<file path="src/rtl/vic_irq_front.sv">
// vic_irq_front: interrupt front end for the vectored interrupt controller.
// Captures external lines, tracks pending / in-service state and presents one
// registered request plus source index to vic_ctrl.
// Build option: define VIC_IRQ_SYNC_EN to add a two-flop synchronizer on every
// i_ext bit (asynchronous pins). Without it i_ext must be synchronous to clk.
module vic_irq_front #(
  parameter int N_SRC = 31,
  parameter int IDX_W = 5
) (
  input  logic             clk,
  input  logic             rst,
  input  logic [N_SRC-1:0] i_ext,
  input  logic [N_SRC-1:0] i_enable,
  input  logic [N_SRC-1:0] i_edge_sel,
  output logic             o_irq_req,
  output logic [IDX_W-1:0] o_irq_idx,
  input  logic             i_irq_ack,
  input  logic             i_reti,
  output logic [N_SRC-1:0] o_pending,
  output logic [N_SRC-1:0] o_inservice
);

  logic [N_SRC-1:0] sync;
  logic [N_SRC-1:0] prev;
  logic [N_SRC-1:0] pending;
  logic [N_SRC-1:0] inservice;
  logic [N_SRC-1:0] edge_det;
  logic [N_SRC-1:0] ack_hot;
  logic [N_SRC-1:0] ins_low;
  logic [N_SRC-1:0] pend_nxt;
  logic [N_SRC-1:0] ins_nxt;
  logic [N_SRC-1:0] elig;
  logic             ack_ok;
  logic             enc_found;
  logic [IDX_W-1:0] enc_idx;

`ifdef VIC_IRQ_SYNC_EN
  logic [N_SRC-1:0] s1;
  logic [N_SRC-1:0] s2;

  // Two-flop synchronizer for asynchronous interrupt pins
  always_ff @(posedge clk) begin
    if (!rst) begin
      s1 <= '0;
      s2 <= '0;
    end else begin
      s1 <= i_ext;
      s2 <= s1;
    end
  end

  assign sync = s2;
`else
  assign sync = i_ext;
`endif

  assign edge_det = sync & ~prev;

  // An ack only counts while a request is actually being presented
  assign ack_ok  = i_irq_ack & o_irq_req;
  assign ack_hot = ack_ok ? (N_SRC'(1) << o_irq_idx) : '0;

  // One-hot of the lowest-index (highest-priority) in-service source
  assign ins_low = inservice & (~inservice + N_SRC'(1));

  // Pending/in-service next state: edge sticky until acked (new edge wins),
  // level follows input; reti clears first, then ack sets
  always_comb begin
    pend_nxt = (i_edge_sel & (edge_det | (pending & ~ack_hot))) | (~i_edge_sel & sync);
    ins_nxt  = (i_reti ? (inservice & ~ins_low) : inservice) | ack_hot;
  end

  // ins_low - 1 masks every index below the active in-service level;
  // with nothing in service it wraps to all-ones so every source qualifies
  assign elig = pending & i_enable & (ins_low - N_SRC'(1));

  // Fixed priority encoder: lowest eligible index wins
  always_comb begin
    enc_found = 1'b0;
    enc_idx   = '0;
    for (int unsigned i = 0; i < N_SRC; i++) begin
      if (elig[i] && !enc_found) begin
        enc_found = 1'b1;
        enc_idx   = IDX_W'(i);
      end
    end
  end

  // Registered state and request; ack forces the request low for a cycle
  always_ff @(posedge clk) begin
    if (!rst) begin
      prev      <= '0;
      pending   <= '0;
      inservice <= '0;
      o_irq_req <= 1'b0;
      o_irq_idx <= '0;
    end else begin
      prev      <= sync;
      pending   <= pend_nxt;
      inservice <= ins_nxt;
      if (i_irq_ack) begin
        o_irq_req <= 1'b0;
      end else begin
        o_irq_req <= enc_found;
        o_irq_idx <= enc_idx;
      end
    end
  end

  assign o_pending   = pending;
  assign o_inservice = inservice;

endmodule
</file>
<file path="config.mk">
export PLATFORM = asap7
export DESIGN_NAME = vic_irq_front
export DESIGN_NICKNAME = d
export VERILOG_FILES = /design/src/rtl/vic_irq_front.sv
export SDC_FILE = /design/constraint.sdc
export NUM_CORES = 1
export LEC_CHECK = 0
export BUFFER_PORTS_ARGS = -buffer_cell BUFx2_ASAP7_75t_R
export CAP_MARGIN = 0
export CORE_ASPECT_RATIO = 1.4
export CORE_MARGIN = 0.5
export CORE_UTILIZATION = 41
export CORNER = BC
export CTS_CLUSTER_SIZE = 28
export DETAILED_ROUTE_END_ITERATION = 16
export PLACE_DENSITY_LB_ADDON = 0.12
export SLEW_MARGIN = 20
export SYNTH_ARGS = -nofsm -noshare
export SYNTH_HDL_FRONTEND = slang
export SYNTH_SLANG_ARGS = --single-unit
</file>
<file path="constraint.sdc">
# times in ps, capacitances in fF
create_clock -name clk -period 580 [get_ports clk]
set_input_delay 29 -clock clk [delete_from_list [all_inputs] [get_ports clk]]
set_output_delay 29 -clock clk [all_outputs]
set_load 0.5 [all_outputs]
</file>
<file path="asap7_excerpts/config.mk">
# Excerpt of asap7/config.mk
# The design's config.mk overrides what is set with ?=.
export DONT_USE_CELLS          = *x1p*_ASAP7* *xp*_ASAP7*
export DONT_USE_CELLS          += SDF* ICG*
export MIN_ROUTING_LAYER       ?= M2
export MIN_CLK_ROUTING_LAYER   ?= M4
export MAX_ROUTING_LAYER       ?= M7
</file>
<file path="asap7_excerpts/tech.lef">
# Excerpt of asap7/lef/asap7_tech_1x_201209.lef
LAYER M2
  TYPE ROUTING ;
  DIRECTION HORIZONTAL ;
  WIDTH 0.018 ;
  PITCH 0.045 0.036 ;
END M2
LAYER M3
  TYPE ROUTING ;
  DIRECTION VERTICAL ;
  PITCH 0.036 ;
  WIDTH 0.018 ;
END M3
LAYER M4
  TYPE ROUTING ;
  DIRECTION HORIZONTAL ;
  PITCH 0.048 ;
  WIDTH 0.024 ;
END M4
LAYER M5
  TYPE ROUTING ;
  DIRECTION VERTICAL ;
  PITCH 0.048 ;
  WIDTH 0.024 ;
END M5
LAYER M6
  TYPE ROUTING ;
  DIRECTION HORIZONTAL ;
  PITCH 0.064 ;
  WIDTH 0.032 ;
END M6
LAYER M7
  TYPE ROUTING ;
  DIRECTION VERTICAL ;
  PITCH 0.064 ;
  WIDTH 0.032 ;
  TYPE ROUTING ;
  DIRECTION VERTICAL ;
END M7
# Excerpt of asap7/lef/asap7sc7p5t_28_R_1x_220121a.lef
SITE asap7sc7p5t
  CLASS CORE ;
  SIZE 0.054 BY 0.270 ;
END asap7sc7p5t
</file>
<file path="asap7_excerpts/setRC.tcl">
# Excerpt of asap7/setRC.tcl
# kohm/um and fF/um, for estimates until the routed wires are extracted.
set_layer_rc -layer M2 -resistance 4.62311E-02 -capacitance 1.84542E-01
set_layer_rc -layer M3 -resistance 3.63251E-02 -capacitance 1.53955E-01
set_layer_rc -layer M4 -resistance 2.03083E-02 -capacitance 1.89434E-01
set_layer_rc -layer M5 -resistance 1.93005E-02 -capacitance 1.71593E-01
set_layer_rc -layer M6 -resistance 1.18619E-02 -capacitance 1.76146E-01
set_layer_rc -layer M7 -resistance 1.25311E-02 -capacitance 1.47030E-01
set_wire_rc -signal -resistance 3.23151E-02 -capacitance 1.73323E-01
set_wire_rc -clock -resistance 5.13971E-02 -capacitance 1.44549E-01
</file>
<file path="asap7_excerpts/cells.lib">
/* Parts of the Liberty data used for synthesis and timing (excerpt, values as in the source). It
   holds, for a selection of cell families, the type with the most total area after synthesis (run
   1). Some cells of the worst setup path after layout (run 1) are included. Some of that path's
   arcs have their delay table, in full. Of an arc's conditions, only those that set its delay on
   the path are kept. Further tables are examples, with their first few index points only. All files
   have the units and conditions of the first. Everything else is left out. */
/* asap7/lib/NLDM/asap7sc7p5t_AO_RVT_FF_nldm_211120.lib.gz */
library (asap7sc7p5t_AO_RVT_FF_nldm_211120) {
  delay_model : table_lookup;
  capacitive_load_unit (1,ff);
  leakage_power_unit : "1pW";
  time_unit : "1ps";
  voltage_unit : "1V";
  nom_temperature : 0;
  nom_voltage : 0.77;
  operating_conditions (PVT_0P77V_0C) {
    process : 1;
    temperature : 0;
    voltage : 0.77;
  }
  lu_table_template (delay_template_7x7_x1) {
    variable_1 : input_net_transition;
    variable_2 : total_output_net_capacitance;
  }
  cell (AO32x1_ASAP7_75t_R) {
    area : 0.11664;
    pin (Y) {
      direction : output;
      function : "(A1 * A2 * A3) + (B1 * B2)";
      timing () {
        related_pin : "B2";
        timing_sense : positive_unate;
        timing_type : combinational;
        when : "(A1 * A2 * !A3 * B1)";
        cell_rise (delay_template_7x7_x1) {
          index_1 ("5, 10, 20, 40, 80, 160, 320");
          index_2 ("0.72, 1.44, 2.88, 5.76, 11.52, 23.04, 46.08");
          values ( \
            "16.6578, 19.4343, 24.0798, 32.2333, 47.5734, 77.7827, 138.059", \
            "17.5846, 20.3581, 25.0001, 33.1576, 48.5032, 78.7125, 138.99", \
            "19.3495, 22.13, 26.7757, 34.9579, 50.3137, 80.5245, 140.807", \
            "22.0247, 24.8697, 29.5806, 37.8695, 53.2659, 83.4918, 143.78", \
            "26.0084, 28.9293, 33.7776, 42.1658, 57.6317, 87.9771, 148.256", \
            "30.9863, 34.1096, 39.1903, 47.7604, 63.3701, 93.6352, 154.055", \
            "36.3246, 39.8968, 45.4305, 54.385, 70.2028, 100.733, 160.873" \
          );
        }
      }
    }
    pin (A1) {
      direction : input;
      capacitance : 0.555933;
    }
    pin (A2) {
      direction : input;
      capacitance : 0.469737;
    }
    pin (A3) {
      direction : input;
      capacitance : 0.517448;
    }
    pin (B1) {
      direction : input;
      capacitance : 0.485909;
    }
    pin (B2) {
      direction : input;
      capacitance : 0.443089;
    }
  }
}
/* asap7/lib/NLDM/asap7sc7p5t_INVBUF_RVT_FF_nldm_220122.lib.gz */
library (asap7sc7p5t_INVBUF_RVT_FF_nldm_211120) {
  cell (INVx1_ASAP7_75t_R) {
    area : 0.04374;
    leakage_power () {
      value : 32.6162;
    }
    pin (Y) {
      direction : output;
      function : "!A";
    }
    pin (A) {
      direction : input;
      capacitance : 0.683716;
    }
  }
}
/* asap7/lib/NLDM/asap7sc7p5t_OA_RVT_FF_nldm_211120.lib.gz */
library (asap7sc7p5t_OA_RVT_FF_nldm_211120) {
  lu_table_template (delay_template_7x7_x1) {
    variable_1 : input_net_transition;
    variable_2 : total_output_net_capacitance;
  }
  cell (OA211x2_ASAP7_75t_R) {
    area : 0.11664;
    pin (Y) {
      direction : output;
      function : "(A1 * B * C) + (A2 * B * C)";
      timing () {
        related_pin : "A1";
        timing_sense : positive_unate;
        timing_type : combinational;
        cell_rise (delay_template_7x7_x1) {
          index_1 ("5, 10, 20, 40, 80, 160, 320");
          index_2 ("1.44, 2.88, 5.76, 11.52, 23.04, 46.08, 92.16");
          values ( \
            "19.359, 22.2435, 27.0076, 35.3296, 50.8627, 81.2559, 141.809", \
            "20.7787, 23.5675, 28.3545, 36.6793, 52.2151, 82.6145, 143.169", \
            "23.5121, 26.3686, 31.1376, 39.4683, 55.003, 85.4034, 145.958", \
            "28.0014, 30.8976, 35.7234, 44.0786, 59.5893, 89.9978, 150.557", \
            "33.9644, 36.8678, 41.6748, 50.0743, 65.5818, 96.2303, 156.845", \
            "41.4382, 44.5349, 49.4355, 57.8493, 73.4317, 103.985, 165.014", \
            "50.4811, 53.9209, 59.2136, 67.7377, 83.2293, 113.633, 174.25" \
          );
        }
      }
    }
    pin (A1) {
      direction : input;
      capacitance : 0.541166;
    }
    pin (A2) {
      direction : input;
      capacitance : 0.570419;
    }
    pin (B) {
      direction : input;
      capacitance : 0.437017;
    }
    pin (C) {
      direction : input;
      capacitance : 0.447261;
    }
  }
  cell (OA21x2_ASAP7_75t_R) {
    area : 0.10206;
    leakage_power () {
      value : 118.393;
    }
    pin (Y) {
      direction : output;
      function : "(A1 * B) + (A2 * B)";
    }
    pin (A1) {
      direction : input;
      capacitance : 0.618357;
    }
    pin (A2) {
      direction : input;
      capacitance : 0.64849;
    }
    pin (B) {
      direction : input;
      capacitance : 0.636321;
    }
  }
}
/* asap7/lib/NLDM/asap7sc7p5t_SIMPLE_RVT_FF_nldm_211120.lib.gz */
library (asap7sc7p5t_SIMPLE_RVT_FF_nldm_250407) {
  lu_table_template (delay_template_7x7) {
    variable_1 : input_net_transition;
    variable_2 : total_output_net_capacitance;
  }
  cell (AND3x1_ASAP7_75t_R) {
    area : 0.08748;
    cell_leakage_power : 64.4823;
    leakage_power () {
      value : 64.4823;
    }
    pin (Y) {
      direction : output;
      function : "(A * B * C)";
    }
    pin (A) {
      direction : input;
      capacitance : 0.653322;
    }
    pin (B) {
      direction : input;
      capacitance : 0.612447;
    }
    pin (C) {
      direction : input;
      capacitance : 0.645417;
    }
  }
  cell (AND5x2_ASAP7_75t_R) {
    area : 0.2916;
    pin (Y) {
      direction : output;
      function : "(A * B * C * D * E)";
      timing () {
        related_pin : "A";
        timing_sense : positive_unate;
        timing_type : combinational;
        cell_rise (delay_template_7x7) {
          index_1 ("5, 10, 20, 40, 80, 160, 320");
          index_2 ("5.76, 11.52, 23.04, 46.08, 92.16, 184.32, 368.64");
          values ( \
            "29.0458, 38.1173, 54.2842, 85.0222, 145.834, 267.294, 510.147", \
            "30.2261, 39.3147, 55.47, 86.2086, 147.019, 268.502, 511.306", \
            "32.7199, 41.7832, 57.9742, 88.7098, 149.524, 271.005, 513.822", \
            "36.6275, 45.8264, 62.0563, 92.8348, 153.659, 275.142, 518.02", \
            "41.5817, 50.7573, 67.3416, 98.3746, 159.261, 280.666, 523.521", \
            "48.779, 57.8008, 74.1066, 105.326, 166.711, 288.158, 531.078", \
            "58.2703, 67.4005, 83.6924, 114.673, 175.896, 298.075, 540.975" \
          );
        }
      }
    }
    pin (A) {
      direction : input;
      capacitance : 1.08663;
    }
    pin (B) {
      direction : input;
      capacitance : 1.0386;
    }
    pin (C) {
      direction : input;
      capacitance : 1.07039;
    }
    pin (D) {
      direction : input;
      capacitance : 1.03709;
    }
    pin (E) {
      direction : input;
      capacitance : 1.02537;
    }
  }
}
/* asap7/lib/NLDM/asap7sc7p5t_SEQ_RVT_FF_nldm_220123.lib */
library (asap7sc7p5t_SEQ_RVT_FF_nldm_220123) {
  power_lut_template (passive_power_template_7x1) {
    variable_1 : input_transition_time;
  }
  cell (DFFHQNx1_ASAP7_75t_R) {
    area : 0.2916;
    leakage_power () {
      value : 150.698;
    }
    pin (QN) {
      direction : output;
      function : "IQN";
    }
    pin (CLK) {
      direction : input;
      capacitance : 0.52201;
      internal_power () {
        when : "(!D * !QN)";
        fall_power (passive_power_template_7x1) {
          index_1 ("5, 10");
          values ( \
            "0.729938, 0.724046" \
          );
        }
      }
    }
    pin (D) {
      direction : input;
      capacitance : 0.62135;
    }
    ff (IQN,IQNN) {
      clocked_on : "CLK";
      next_state : "!D";
    }
  }
}
</file>
Word level (Yosys, flattened, before mapping)
Cells that the tools add are included.
{"block": "classes", "n_addsub": 2, "n_shift": 1, "mux": 63, "bitwise_logic": 18, "n_reduce_logical": 61}
{"op": "31-bit AND", "count": 8}
{"op": "31-bit NOT", "count": 5}
{"op": "5-bit two-way mux", "count": 29}
{"op": "31-bit bitwise OR", "count": 3}
{"op": "31-bit two-way mux", "count": 2}
{"op": "1-bit two-way mux", "count": 32}
{"op": "31-bit by 1-bit adder with 31-bit output, second input constant", "count": 1}
{"op": "1-bit by 5-bit left shift with 31-bit output, first input constant", "count": 1}
{"op": "31-bit by 1-bit subtractor with 31-bit output, second input constant", "count": 1}
{"op": "1-bit logical AND", "count": 30}
{"op": "1-bit logical NOT", "count": 30}
{"op": "2-bit OR reduction", "count": 1}
{"op": "1-bit AND", "count": 1}
{"op": "1-bit NOT", "count": 1}
{"block": "totals", "ff_bits": 99, "inputBits": 97}

Longest topological paths before layout
Gate-level depths: netlist (run 1).
{"block": "depth", "word_depth": 96, "ltp_mapped": 9, "ltp_nobuf": 8}

Worst setup path after synthesis (run 1)
No wires, ideal clock.
{"block": "synth_path", "path_kind": "reg2reg", "from": "reg inservice[1], in the netlist o_inservice[1]", "to": "reg o_irq_idx[3]", "setup_ps": 15.2, "arrival_ps": 242.3, "slack_ps": 322.5, "stages_incl_launch_ff": 9, "n_path_buf": 0, "cell_sequence": "DFFHQNx1 AND5x2 AND4x2 AND2x4 AND4x2 AO32x1 AO21x2 AO21x1 OA211x2"}
{"block": "synth_between", "elab_chain_cells": 94}
{"element": "start: declaration", "line_no": "26", "rtl": "logic [N_SRC-1:0] inservice;"}
{"element": "start signal: assignment", "line_no": "100", "rtl": "inservice <= ins_nxt;"}
{"element": "31-bit NOT", "line_no": "64", "rtl": "assign ins_low = inservice & (~inservice + N_SRC'(1));"}
{"element": "31-bit by 1-bit adder with 31-bit output", "line_no": "64"}
{"element": "31-bit AND (*)", "line_no": "64"}
{"element": "31-bit by 1-bit subtractor with 31-bit output (*)", "line_no": "75", "rtl": "assign elig = pending & i_enable & (ins_low - N_SRC'(1));"}
{"element": "31-bit AND (*)", "line_no": "75"}
{"element": "1-bit logical AND", "line_no": "82", "rtl": "if (elig[i] && !enc_found) begin"}
{"element": "1-bit two-way mux", "line_no": "82"}
{"element": "1-bit logical NOT", "line_no": "82"}
{"element": "[78 not listed]"}
{"element": "1-bit logical AND", "line_no": "82"}
{"element": "1-bit two-way mux", "line_no": "82"}
{"element": "1-bit logical NOT", "line_no": "82"}
{"element": "1-bit logical AND", "line_no": "82"}
{"element": "1-bit two-way mux", "line_no": "82"}
{"element": "1-bit logical NOT", "line_no": "82"}
{"element": "1-bit logical AND", "line_no": "82"}
{"element": "5-bit two-way mux (*)", "line_no": "82"}
{"element": "end signal: assignment", "line_no": "105", "rtl": "o_irq_idx <= enc_idx;"}
{"element": "end: declaration", "line_no": "16", "rtl": "output logic [IDX_W-1:0] o_irq_idx,"}
Every way passes the cells marked *; elsewhere a longest branch is shown, timed or not.
A chain may end at the register's enable or synchronous reset.

Final worst setup path (run 1)
{"block": "layout_path", "from": "reg inservice[0], in the netlist o_inservice[0]", "to": "reg o_irq_idx[3]"}
{"block": "layout_between", "elab_chain_cells": 96}
{"element": "31-bit NOT", "line_no": "64"}
{"element": "31-bit by 1-bit adder with 31-bit output", "line_no": "64"}
{"element": "31-bit AND (*)", "line_no": "64"}
{"element": "31-bit by 1-bit subtractor with 31-bit output (*)", "line_no": "75"}
{"element": "31-bit AND (*)", "line_no": "75"}
{"element": "1-bit two-way mux", "line_no": "82"}
{"element": "1-bit logical NOT", "line_no": "82"}
{"element": "1-bit logical AND", "line_no": "82"}
{"element": "[80 not listed]"}
{"element": "1-bit logical AND", "line_no": "82"}
{"element": "1-bit two-way mux", "line_no": "82"}
{"element": "1-bit logical NOT", "line_no": "82"}
{"element": "1-bit logical AND", "line_no": "82"}
{"element": "1-bit two-way mux", "line_no": "82"}
{"element": "1-bit logical NOT", "line_no": "82"}
{"element": "1-bit logical AND", "line_no": "82"}
{"element": "5-bit two-way mux (*)", "line_no": "82"}
Marked as above.

Cells and area after synthesis (run 1), for the excerpt's cell types
{"lib_cell": "DFFHQNx1", "count": 99, "area_um2": 28.868}
{"lib_cell": "AND3x1", "count": 68, "area_um2": 5.949}
{"lib_cell": "OA21x2", "count": 58, "area_um2": 5.919}
{"lib_cell": "INVx1", "count": 113, "area_um2": 4.943}
{"lib_cell": "AO32x1", "count": 17, "area_um2": 1.983}
{"lib_cell": "OA211x2", "count": 8, "area_um2": 0.933}
{"lib_cell": "AND5x2", "count": 1, "area_um2": 0.292}
{"lib_cell": "other types (26)", "count": 261, "area_um2": 24.771}
{"lib_cell": "total", "count": 625, "area_um2": 73.658}

Worst setup path after layout (run 1), arc by arc
With extracted wires. A load is pins plus wire; the timer also models wire resistance, so a delay can differ from the table's value at that load.
{"block": "layout_path_start", "path_kind": "reg2reg", "launch_clock_arrival_ps": 50.2}
{"lib_cell": "DFFHQNx1", "arc": "CLK to QN", "edge_in_out": "rise to rise", "wire_delay_in_ps": 0.0, "input_transition_ps": 22.2, "fanout": 10, "load_cap_fF": 8.60, "arc_delay_ps": 63.5, "out_arrival_ps": 113.6}
{"lib_cell": "AND5x2", "arc": "A to Y", "edge_in_out": "rise to rise", "wire_delay_in_ps": 1.3, "input_transition_ps": 60.4, "fanout": 10, "load_cap_fF": 7.79, "arc_delay_ps": 41.4, "out_arrival_ps": 156.3}
{"lib_cell": "AND4x2", "arc": "B to Y", "edge_in_out": "rise to rise", "wire_delay_in_ps": 2.3, "input_transition_ps": 34.1, "fanout": 8, "load_cap_fF": 6.18, "arc_delay_ps": 39.5, "out_arrival_ps": 198.1}
{"lib_cell": "AND2x4", "arc": "A to Y", "edge_in_out": "rise to rise", "wire_delay_in_ps": 1.6, "input_transition_ps": 28.4, "fanout": 4, "load_cap_fF": 2.81, "arc_delay_ps": 17.7, "out_arrival_ps": 217.4}
{"lib_cell": "AND4x2", "arc": "D to Y", "edge_in_out": "rise to rise", "wire_delay_in_ps": 0.3, "input_transition_ps": 8.8, "fanout": 7, "load_cap_fF": 5.63, "arc_delay_ps": 34.9, "out_arrival_ps": 252.6}
{"lib_cell": "AO32x1", "arc": "B2 to Y", "edge_in_out": "rise to rise", "wire_delay_in_ps": 0.2, "input_transition_ps": 25.4, "fanout": 2, "load_cap_fF": 1.90, "arc_delay_ps": 24.3, "out_arrival_ps": 277.1}
{"lib_cell": "AO21x2", "arc": "B to Y", "edge_in_out": "rise to rise", "wire_delay_in_ps": 0.1, "input_transition_ps": 17.1, "fanout": 2, "load_cap_fF": 1.46, "arc_delay_ps": 15.2, "out_arrival_ps": 292.5}
{"lib_cell": "AO21x1", "arc": "A2 to Y", "edge_in_out": "rise to rise", "wire_delay_in_ps": 0.1, "input_transition_ps": 8.9, "fanout": 2, "load_cap_fF": 1.45, "arc_delay_ps": 15.7, "out_arrival_ps": 308.3}
{"lib_cell": "OA211x2", "arc": "A1 to Y", "edge_in_out": "rise to rise", "wire_delay_in_ps": 0.1, "input_transition_ps": 11.9, "fanout": 1, "load_cap_fF": 0.67, "arc_delay_ps": 19.8, "out_arrival_ps": 328.3}
{"block": "layout_path_end", "arrival_ps": 328.3, "required_ps": 624.1, "slack_ps": 295.7}

==> impl_metrics.toml, run 1 <==
[synthesis]
netlist_instances = 625
syn-num-nets = 722
ys_ff_latch = 99
ys_types = 33
yosysWarnings = 1
synth_xor_area_share_pct = 0
synthAdderAreaFrac_pct = 0
synthSimpleGateAreaFrac_pct = 28.6
synth_ff_type = "DFFHQNx1"
async_flop_share_pct = 0
synth_compound_area_share_pct = 23.4
netlist_area_um2 = 73.7
avgSynthCellArea_um2 = 0.118
ys_seq_area_share_pct = 39.2
synth_comb_area_leader = "simple AND/OR/NAND/NOR gates"

[grt]
grt_max_degree = 73
globalRouteTotalUtil_pct = 11.0
grt_pass1_wl_um = 2880
grt_pass1_vias = 6219
overflow = 0

[layout]
multiInputGateArea_um2 = 38.3
num-fill-cells = 1026
final_layout_size_suffix_gt1_share_pct = 45.1
utilization_pct = 54.6
n_antenna_cell = 0
synthToLayoutAreaGrowth_pct = 31.1
fin_nets = 965
seq_area_um2 = 28.9

[min_path]
holdPathStages = 3
worstHoldStart = "i_ext[25]"
hp-class = "primary input to flop"
whs_endpoint = "prev[25]"

[detailed_routing]
vias = 6488
drtPass1Iterations = 3
dr_wl_m4_um = 149
wl_m3_um = 988
highest_layer = "M5"
avgRoutedWirePerCell_um = 1.90
final_antenna_net_count = 0
drc = 0
drtIter0Drc = 150
viasPerCell = 6.56
wl_m2_um = 676
wl_um = 1880

[floorplan]
io-pin-count = 165
die_h_um = 16.9
initial_core_util_pct = 41.7
fp.coreArea_um2 = 177
die_area_um2 = 208
fp-row-count = 58
die_w_um = 12.3

[critical_path]
r2r_start = "o_inservice[0]"
r2r_cells = 8
crit_path_start_kind = "flop"
worstSetupPathType = "flop to flop"
slowest_delay_ps = 64
rr_endpoint = "o_irq_idx[3]"
critical-path-slowest-cell = "DFFHQNx1"
r2r_slack_ps = 296
worstSetupEndpointType = "flop"
cp.required_ps = 624
cp_cell_sequence = "AND5x2 > AND4x2 > AND2x4 > AND4x2 > AO32x1 > AO21x2 > AO21x1 > OA211x2"
cp_common_cell = "AND4x2"
worstPathArrival_ps = 328
cp_max_fo = 10

[timing]
max_freq_mhz = 3520
skew_ps = 4.10
slew_headroom_pct = 38.7
rsz0062_at_grt = "false"
worstMarginPinSlew_ps = 196
hold_slack_ps = 2.37
hold_viol_final = 0
min_period_ps = 284
setup_tns_ps = 0
finalCritPeriodShare_pct = 49.0
setup_viol = 0
drv_slew = 0

[pwr]
swShare_pct = 27.1
p_per_area_nw_per_um2 = 6290
share_comb_of_total_power_pct = 22.8
power.internal_uw = 443
p_clk_share_pct = 32.2
p_seq_share_pct = 45.0
power.leakage_nw = 61.3
p_sw_uw = 165
ir_worst_vdd_v = 0.00269

[job]
maxCapViolations = 0

[cts]
cts_buffers = 9
cts_buffer_depth = 2
cts_sinks = 99
cts_setup_buffers = 0
insertion_delay_ps = 52
ctsRootBufferMaster = "BUFx4"
cts_resized = 0
cts_tree = "built"
clkTransAtPathRegs_ps = 22
cts_hold_buf = 67
cts_max_level = 3

[placement]
hpwl_um = 1450
portBuffers = 164
place.gp.congestion = 0.572

[outcome]
status = "complete, no violations"
==> power groups by stage <==
stage                     Sequential [mW]  Combinational (mW)  Clock [mW]
final                               0.273               0.139       0.196
after floorplan                     0.282              0.0894           0
after CTS                           0.273               0.136       0.198
after global placement              0.283               0.124           0
after detailed placement            0.283               0.126           0
after global routing                0.274               0.145       0.204
==> worst max path at each step <==
stage	from	endpoint	slack, ps	depth (start not counted)
after floorplan	o_inservice[1]	o_irq_idx[3]	322	8
after global placement	rst	o_inservice[4]	265	3
after detailed placement	o_inservice[0]	o_irq_idx[3]	298	8
after CTS	o_inservice[0]	o_irq_idx[3]	300	8
after global routing	o_inservice[0]	o_irq_idx[3]	288	8
final	o_inservice[0]	o_irq_idx[3]	296	8
==> layout make-up <==
type	count	area share (%)
multi-input cells	393	39.7
flip-flops and latches	99	29.9
repair buffers	252	19.3
inverters	113	5.12
well taps	116	3.50
clock buffers	14	2.25
clock inverters	2	0.226
==> kinds of logic after synthesis <==
logic type             Yosys count
buffers and inverters          133
AND/OR/NAND/NOR                228
flip-flops                      99
AO/OA/AOI/OAI                  165
==> registers in the layout, indices dropped and copies added, names as in the netlist <==
| signal | cells |
|---|---|
| prev | 31 |
| o_pending | 31 |
| o_inservice | 31 |
| o_irq_idx | 5 |
| o_irq_req | 1 |
==> critical path: cells and delay by family, from the launching register on <==
| family | cells | cell delay, ps |
|---|---|---|
| compound gates | 4 | 75 |
| flops | 1 | 64 |
| simple gates | 4 | 133 |
==> metrics by stage <==
step                      setup slack (ps)  instances  total power [mW]  area [µm²]
after floorplan                        322        625             0.372        73.7
after global placement                 265        885             0.407        87.5
after detailed placement               298        887             0.409        87.9
after CTS                              300        970             0.607        95.2
after global routing                   288        989             0.623        96.6
final                                  296        989             0.608        96.6
==> synth_stat cells (14+ instances only) <==
library cell / number / share of area [%]
INVx1: 113 / 6.7
DFFHQNx1: 99 / 39
AND3x1: 68 / 8.1
OA21x2: 58 / 8.0
AO21x1: 56 / 6.7
AND2x2: 47 / 5.6
NAND2x1: 42 / 5.0
AND4x1: 20 / 2.8
NOR2x1: 20 / 2.4
BUFx2: 19 / 1.9
AO32x1: 17 / 2.7
AOI21x1: 14 / 2.2
==> cell usage in the layout (no fill, tap or decap), drive strengths merged, types with 2 or more instances in the layout <==
cell	n
AND5	9
AOI211	2
DFFHQN	99
AND2	48
AOI21	14
AND4	24
BUF	266
AO32	17
AO21	57
OR3	6
NOR2	21
OR2	3
OAI22	3
OA21	58
NAND2	42
AO221	2
AND3	69
INV	115
OA211	8
OR4	4
==> layer usage <==
metal  global-route usage, %  vias up
M5                      3.23        0
M4                      3.20      112
M1                         -     2613
M6                         0        0
M7                         0        -
M3                      24.5      413
M2                      22.5     3350
Power figures use the tool's default switching activity.
==> run 2, diff against run 1 <==
==> constraint.sdc (replaced) <==
# times in ps, capacitances in fF
create_clock -name clk -period 280 [get_ports clk]
set_input_delay 14 -clock clk [delete_from_list [all_inputs] [get_ports clk]]
set_output_delay 14 -clock clk [all_outputs]
set_load 0.5 [all_outputs]
==> impl_metrics.toml, run 2 (synthesized netlist as in run 1, its figures left out) <==
[floorplan]
fp-row-count = 58
die_area_um2 = 208
fp.coreArea_um2 = 177
die_h_um = 16.9
io-pin-count = 165
initial_core_util_pct = 41.7
die_w_um = 12.3

[detailed_routing]
drc = 0
viasPerCell = 6.43
wl_m2_um = 716
vias = 6912
wl_m3_um = 1060
drtIter0Drc = 130
wl_um = 1980
avgRoutedWirePerCell_um = 1.84
drtPass1Iterations = 4
dr_wl_m4_um = 135
final_antenna_net_count = 0

[pwr]
power.leakage_nw = 66.2
p_seq_share_pct = 45.1
p_sw_uw = 347
swShare_pct = 27.6
power.internal_uw = 907
p_per_area_nw_per_um2 = 12200
p_clk_share_pct = 30.1
ir_worst_vdd_v = 0.00668
share_comb_of_total_power_pct = 24.7

[timing]
finalCritPeriodShare_pct = 94.2
slew_headroom_pct = 69.2
skew_ps = 4.46
drv_slew = 0
rsz0062_at_grt = "false"
worstMarginPinSlew_ps = 98.4
setup_tns_ps = 0
max_freq_mhz = 3790
hold_viol_final = 0
hold_slack_ps = 3.29
setup_viol = 0
min_period_ps = 264

[cts]
cts_max_level = 3
insertion_delay_ps = 51
ctsRootBufferMaster = "BUFx4"
cts_buffers = 9
cts_setup_buffers = 0
cts_tree = "built"
cts_sinks = 99
clkTransAtPathRegs_ps = 24
cts_buffer_depth = 2

[layout]
final_layout_size_suffix_gt1_share_pct = 50.1
n_antenna_cell = 0
design_area_um2 = 103
fin_nets = 1051
synthToLayoutAreaGrowth_pct = 39.3
final_cell_mix = "320 x BUFx2, 113 x INVx1, 99 x DFFHQNx1"
num-fill-cells = 1028
layout_commonest_cell = "BUFx2"

[critical_path]
worstSetupEndpointType = "flop"
critical-path-slowest-cell = "DFFHQNx1"
cp_cell_sequence = "AND5x2 > AND4x2 > AND3x1 > AND5x1 > AO32x1 > AO32x1 > OR3x1 > OA21x2"
slowest_delay_ps = 46
crit_family = "simple AND/OR/NAND/NOR gates"
crit_path_start_kind = "flop"
cp_max_fo = 10
crit_buf_inv = 0
worstSetupPathType = "flop to flop"
worstPathArrival_ps = 307
cp.required_ps = 324
cp_common_cell = "AO32x1"

[grt]
grt_pass1_wl_um = 3080
grt_max_degree = 33
overflow = 0
grt_pass1_vias = 6790
globalRouteTotalUtil_pct = 11.7

[job]
maxCapViolations = 0

[placement]
hpwl_um = 1500
place.gp.congestion = 0.571
portBuffers = 164
place_area_um2 = 89.1

[outcome]
status = "complete, no violations"

[min_path]
hp-class = "primary input to flop"
[run 2: cell types whose count changed in the layout (fill, tap and decap cells not counted)]
cell	delta
BUFx10	-1
BUFx12	-2
BUFx2	+70
BUFx3	+19
BUFx4f	-1
INVx3	+1
[run 2: final timing paths]
| check | cells past startpoint | start | slack, ps | endpoint |
|---|---|---|---|---|
| setup / recovery | 8 | o_inservice[4] | 16 | o_irq_idx[0] |
| hold / removal | 5 | i_edge_sel[21] | 3 | o_pending[21] |
| setup reg to reg | 8 | o_inservice[4] | 16 | o_irq_idx[0] |
| hold reg to reg | 3 | prev[15] | 47 | o_pending[15] |
[run 2: power by group through the flow]
stage	registers [mW]	logic [mW]	clock network, mW
2_1_floorplan	0.585	0.185	0
3_3_place_gp	0.586	0.260	0
3_5_place_dp	0.586	0.262	0
4_1_cts	0.566	0.309	0.380
5_1_grt	0.567	0.323	0.396
6_report	0.566	0.310	0.378
[run 2: stage by stage]
step	power, mW	cells	util [%]	setup slack, ps
finish	1.25	1075	58.1	16.1
detailed placement	0.847	904	50.4	17.5
global route	1.29	1075	58.1	9.13
global placement	0.846	904	50.4	21.7
CTS	1.25	1075	58.1	18.5
floorplan	0.770	625	-	22.5
[run 2: timing repair]
item / in CTS / in global routing
resized for setup: 0 / 0
hold endpoints to repair: 62 / 0
hold buffers: 155 / 0
[run 2: worst reg2reg max path, stage by stage, from the launching register on]
cell,delay [ps]
DFFHQNx1,46
AND5x2,40
AND4x2,41
AND3x1,30
AND5x1,32
AO32x1,19
AO32x1,18
OR3x1,13
OA21x2,16
[run 2: metal layers]
layer  global-route usage (%)  vias to the layer above  part of all wire (%)
M1                          -                     2785                     -
M2                       24.1                     3631                    36
M3                       26.8                      394                    54
M4                       2.39                      102                   6.8
M5                       3.14                        0                   3.1
M6                          0                        0                     0
M7                          0                        -                     0
[run 2: cell type report]
type | count | area (µm²) | share of cell area (%)
Timing Repair Buffer | 338 | 24.9 | 24.3
Multi-Input combinational cell | 393 | 38.3 | 37.3
Tap cell | 116 | 3.38 | 3.30
Sequential cell | 99 | 28.9 | 28.1
Clock inverter | 3 | 0.292 | 0.284
Inverter | 113 | 4.94 | 4.82
Clock buffer | 13 | 1.90 | 1.85
==> run 3, diff against run 2 <==
--- a/config.mk
+++ b/config.mk
@@ -11,6 +11,7 @@
 export CORE_MARGIN = 0.5
 export CORE_UTILIZATION = 41
 export CORNER = BC
+export CTS_BUF_LIST = BUFx8_ASAP7_75t_R
 export CTS_CLUSTER_SIZE = 28
 export DETAILED_ROUTE_END_ITERATION = 16
 export PLACE_DENSITY_LB_ADDON = 0.12
==> impl_metrics.toml, run 3 (synthesized netlist as in run 1, its figures left out) <==
[detailed_routing]
vias = 6747
avgRoutedWirePerCell_um = 1.88
drtPass1Iterations = 4
wl_m3_um = 1010
final_antenna_net_count = 0
dr_wl_m4_um = 143
drc = 0
wl_m2_um = 699
wl_um = 1910
viasPerCell = 6.63
drtIter0Drc = 141

[cts]
cts_resized = 0
cts_tree = "built"
cts_buffers = 9
insertion_delay_ps = 43
cts_sinks = 99
ctsRootBufferMaster = "BUFx8"
clkTransAtPathRegs_ps = 15
cts_buffer_depth = 2
cts_max_level = 3

[layout]
num-fill-cells = 1038
final_layout_size_suffix_gt1_share_pct = 46.7
synthToLayoutAreaGrowth_pct = 33.5
final_cell_mix = "261 x BUFx2, 114 x INVx1, 99 x DFFHQNx1"
n_antenna_cell = 0
seq_area_um2 = 28.9
design_area_um2 = 98.3
multiInputGateArea_um2 = 38.3
layout_commonest_cell = "BUFx2"
fin_nets = 993

[floorplan]
die_w_um = 12.3
io-pin-count = 165
fp-row-count = 58
initial_core_util_pct = 41.7
die_area_um2 = 208
die_h_um = 16.9
fp.coreArea_um2 = 177

[timing]
setup_tns_ps = 0
finalCritPeriodShare_pct = 93.3
worstMarginPinSlew_ps = 95.3
rsz0062_at_grt = "false"
drv_slew = 0
setup_viol = 0
skew_ps = 2.86
hold_viol_final = 0
max_freq_mhz = 3830
slew_headroom_pct = 70.2
min_period_ps = 261
hold_slack_ps = 2.14

[grt]
grt_max_degree = 33
globalRouteTotalUtil_pct = 11.3
grt_pass1_wl_um = 2950
grt_pass1_vias = 6446
overflow = 0

[critical_path]
critical-path-slowest-cell = "DFFHQNx1"
worstSetupPathType = "flop to flop"
cp_common_cell = "AO32x1"
slowest_delay_ps = 44
cp_max_fo = 10
worstPathArrival_ps = 297
cp_cell_sequence = "AND5x2 > AND4x2 > AND3x1 > AND5x1 > AO32x1 > AO32x1 > OR3x1 > OA21x2"
worstSetupEndpointType = "flop"
crit_path_start_kind = "flop"
cp.required_ps = 316

[pwr]
p_seq_share_pct = 46.7
p_clk_share_pct = 29.4
p_per_area_nw_per_um2 = 12400
p_sw_uw = 348
swShare_pct = 28.6
power.internal_uw = 871
ir_worst_vdd_v = 0.00557
power.leakage_nw = 63.4
share_comb_of_total_power_pct = 24.0

[placement]
hpwl_um = 1500
place_area_um2 = 89.1
portBuffers = 164
place.gp.congestion = 0.571

[job]
maxCapViolations = 0

[outcome]
status = "complete, no violations"

[min_path]
hp-class = "primary input to flop"
[run 3: power groups by stage]
stage | clock network [mW] | logic [mW] | registers [mW]
3_5_place_dp | 0 | 0.262 | 0.586
6_report | 0.358 | 0.292 | 0.569
2_1_floorplan | 0 | 0.185 | 0.585
5_1_grt | 0.376 | 0.305 | 0.570
3_3_place_gp | 0 | 0.260 | 0.586
4_1_cts | 0.362 | 0.292 | 0.569
[run 3: final timing paths]
check | to | cells past startpoint | slack [ps] | startpoint
worst min register to register | o_pending[15] | 3 | 48 | prev[15]
worst max register to register | o_irq_idx[0] | 8 | 19 | o_inservice[4]
worst min-delay path | o_pending[13] | 4 | 2 | i_edge_sel[13]
worst max-delay path | o_irq_idx[0] | 8 | 19 | o_inservice[4]
[run 3: timing repair]
item                                    in CTS  in global routing
endpoints found under the hold margin       62                  1
hold buffers                                96                  1
endpoints found under the setup margin       0                  0
setup buffers                                0                  0
[run 3: cell type report]
| type | instances | area share [%] |
|---|---|---|
| multi-input combinational | 393 | 39.0 |
| clock inverter | 7 | 0.549 |
| timing repair buffer | 280 | 21.0 |
| tap | 116 | 3.44 |
| sequential | 99 | 29.4 |
| clock buffer | 9 | 1.60 |
| inverter | 113 | 5.03 |
[run 3: stage by stage]
| stage | total power [mW] | worst slack (ps) | instances | util (%) |
|---|---|---|---|---|
| 6_report | 1.22 | 18.9 | 1017 | 55.6 |
| 5_1_grt | 1.25 | 11.7 | 1017 | 55.6 |
| 4_1_cts | 1.22 | 19.8 | 1016 | 55.6 |
| 3_5_place_dp | 0.847 | 17.5 | 904 | 50.4 |
| 3_3_place_gp | 0.846 | 21.7 | 904 | 50.4 |
| 2_1_floorplan | 0.770 | 22.5 | 625 | - |
[run 3: layer usage]
layer / vias to the layer above / GRT usage, % / share of wire [%]
M7: - / 0 / 0
M6: 0 / 0 / 0
M5: 0 / 3.17 / 3.1
M4: 99 / 2.51 / 7.5
M3: 424 / 25.3 / 53
M2: 3555 / 23.5 / 37
M1: 2669 / - / -
[run 3: worst max-delay path: cells and delay by family, from the launching register on]
family	cells	cell delay (ps)
AO/OA/AOI/OAI	3	53
flip-flops	1	44
AND/OR/NAND/NOR	5	153
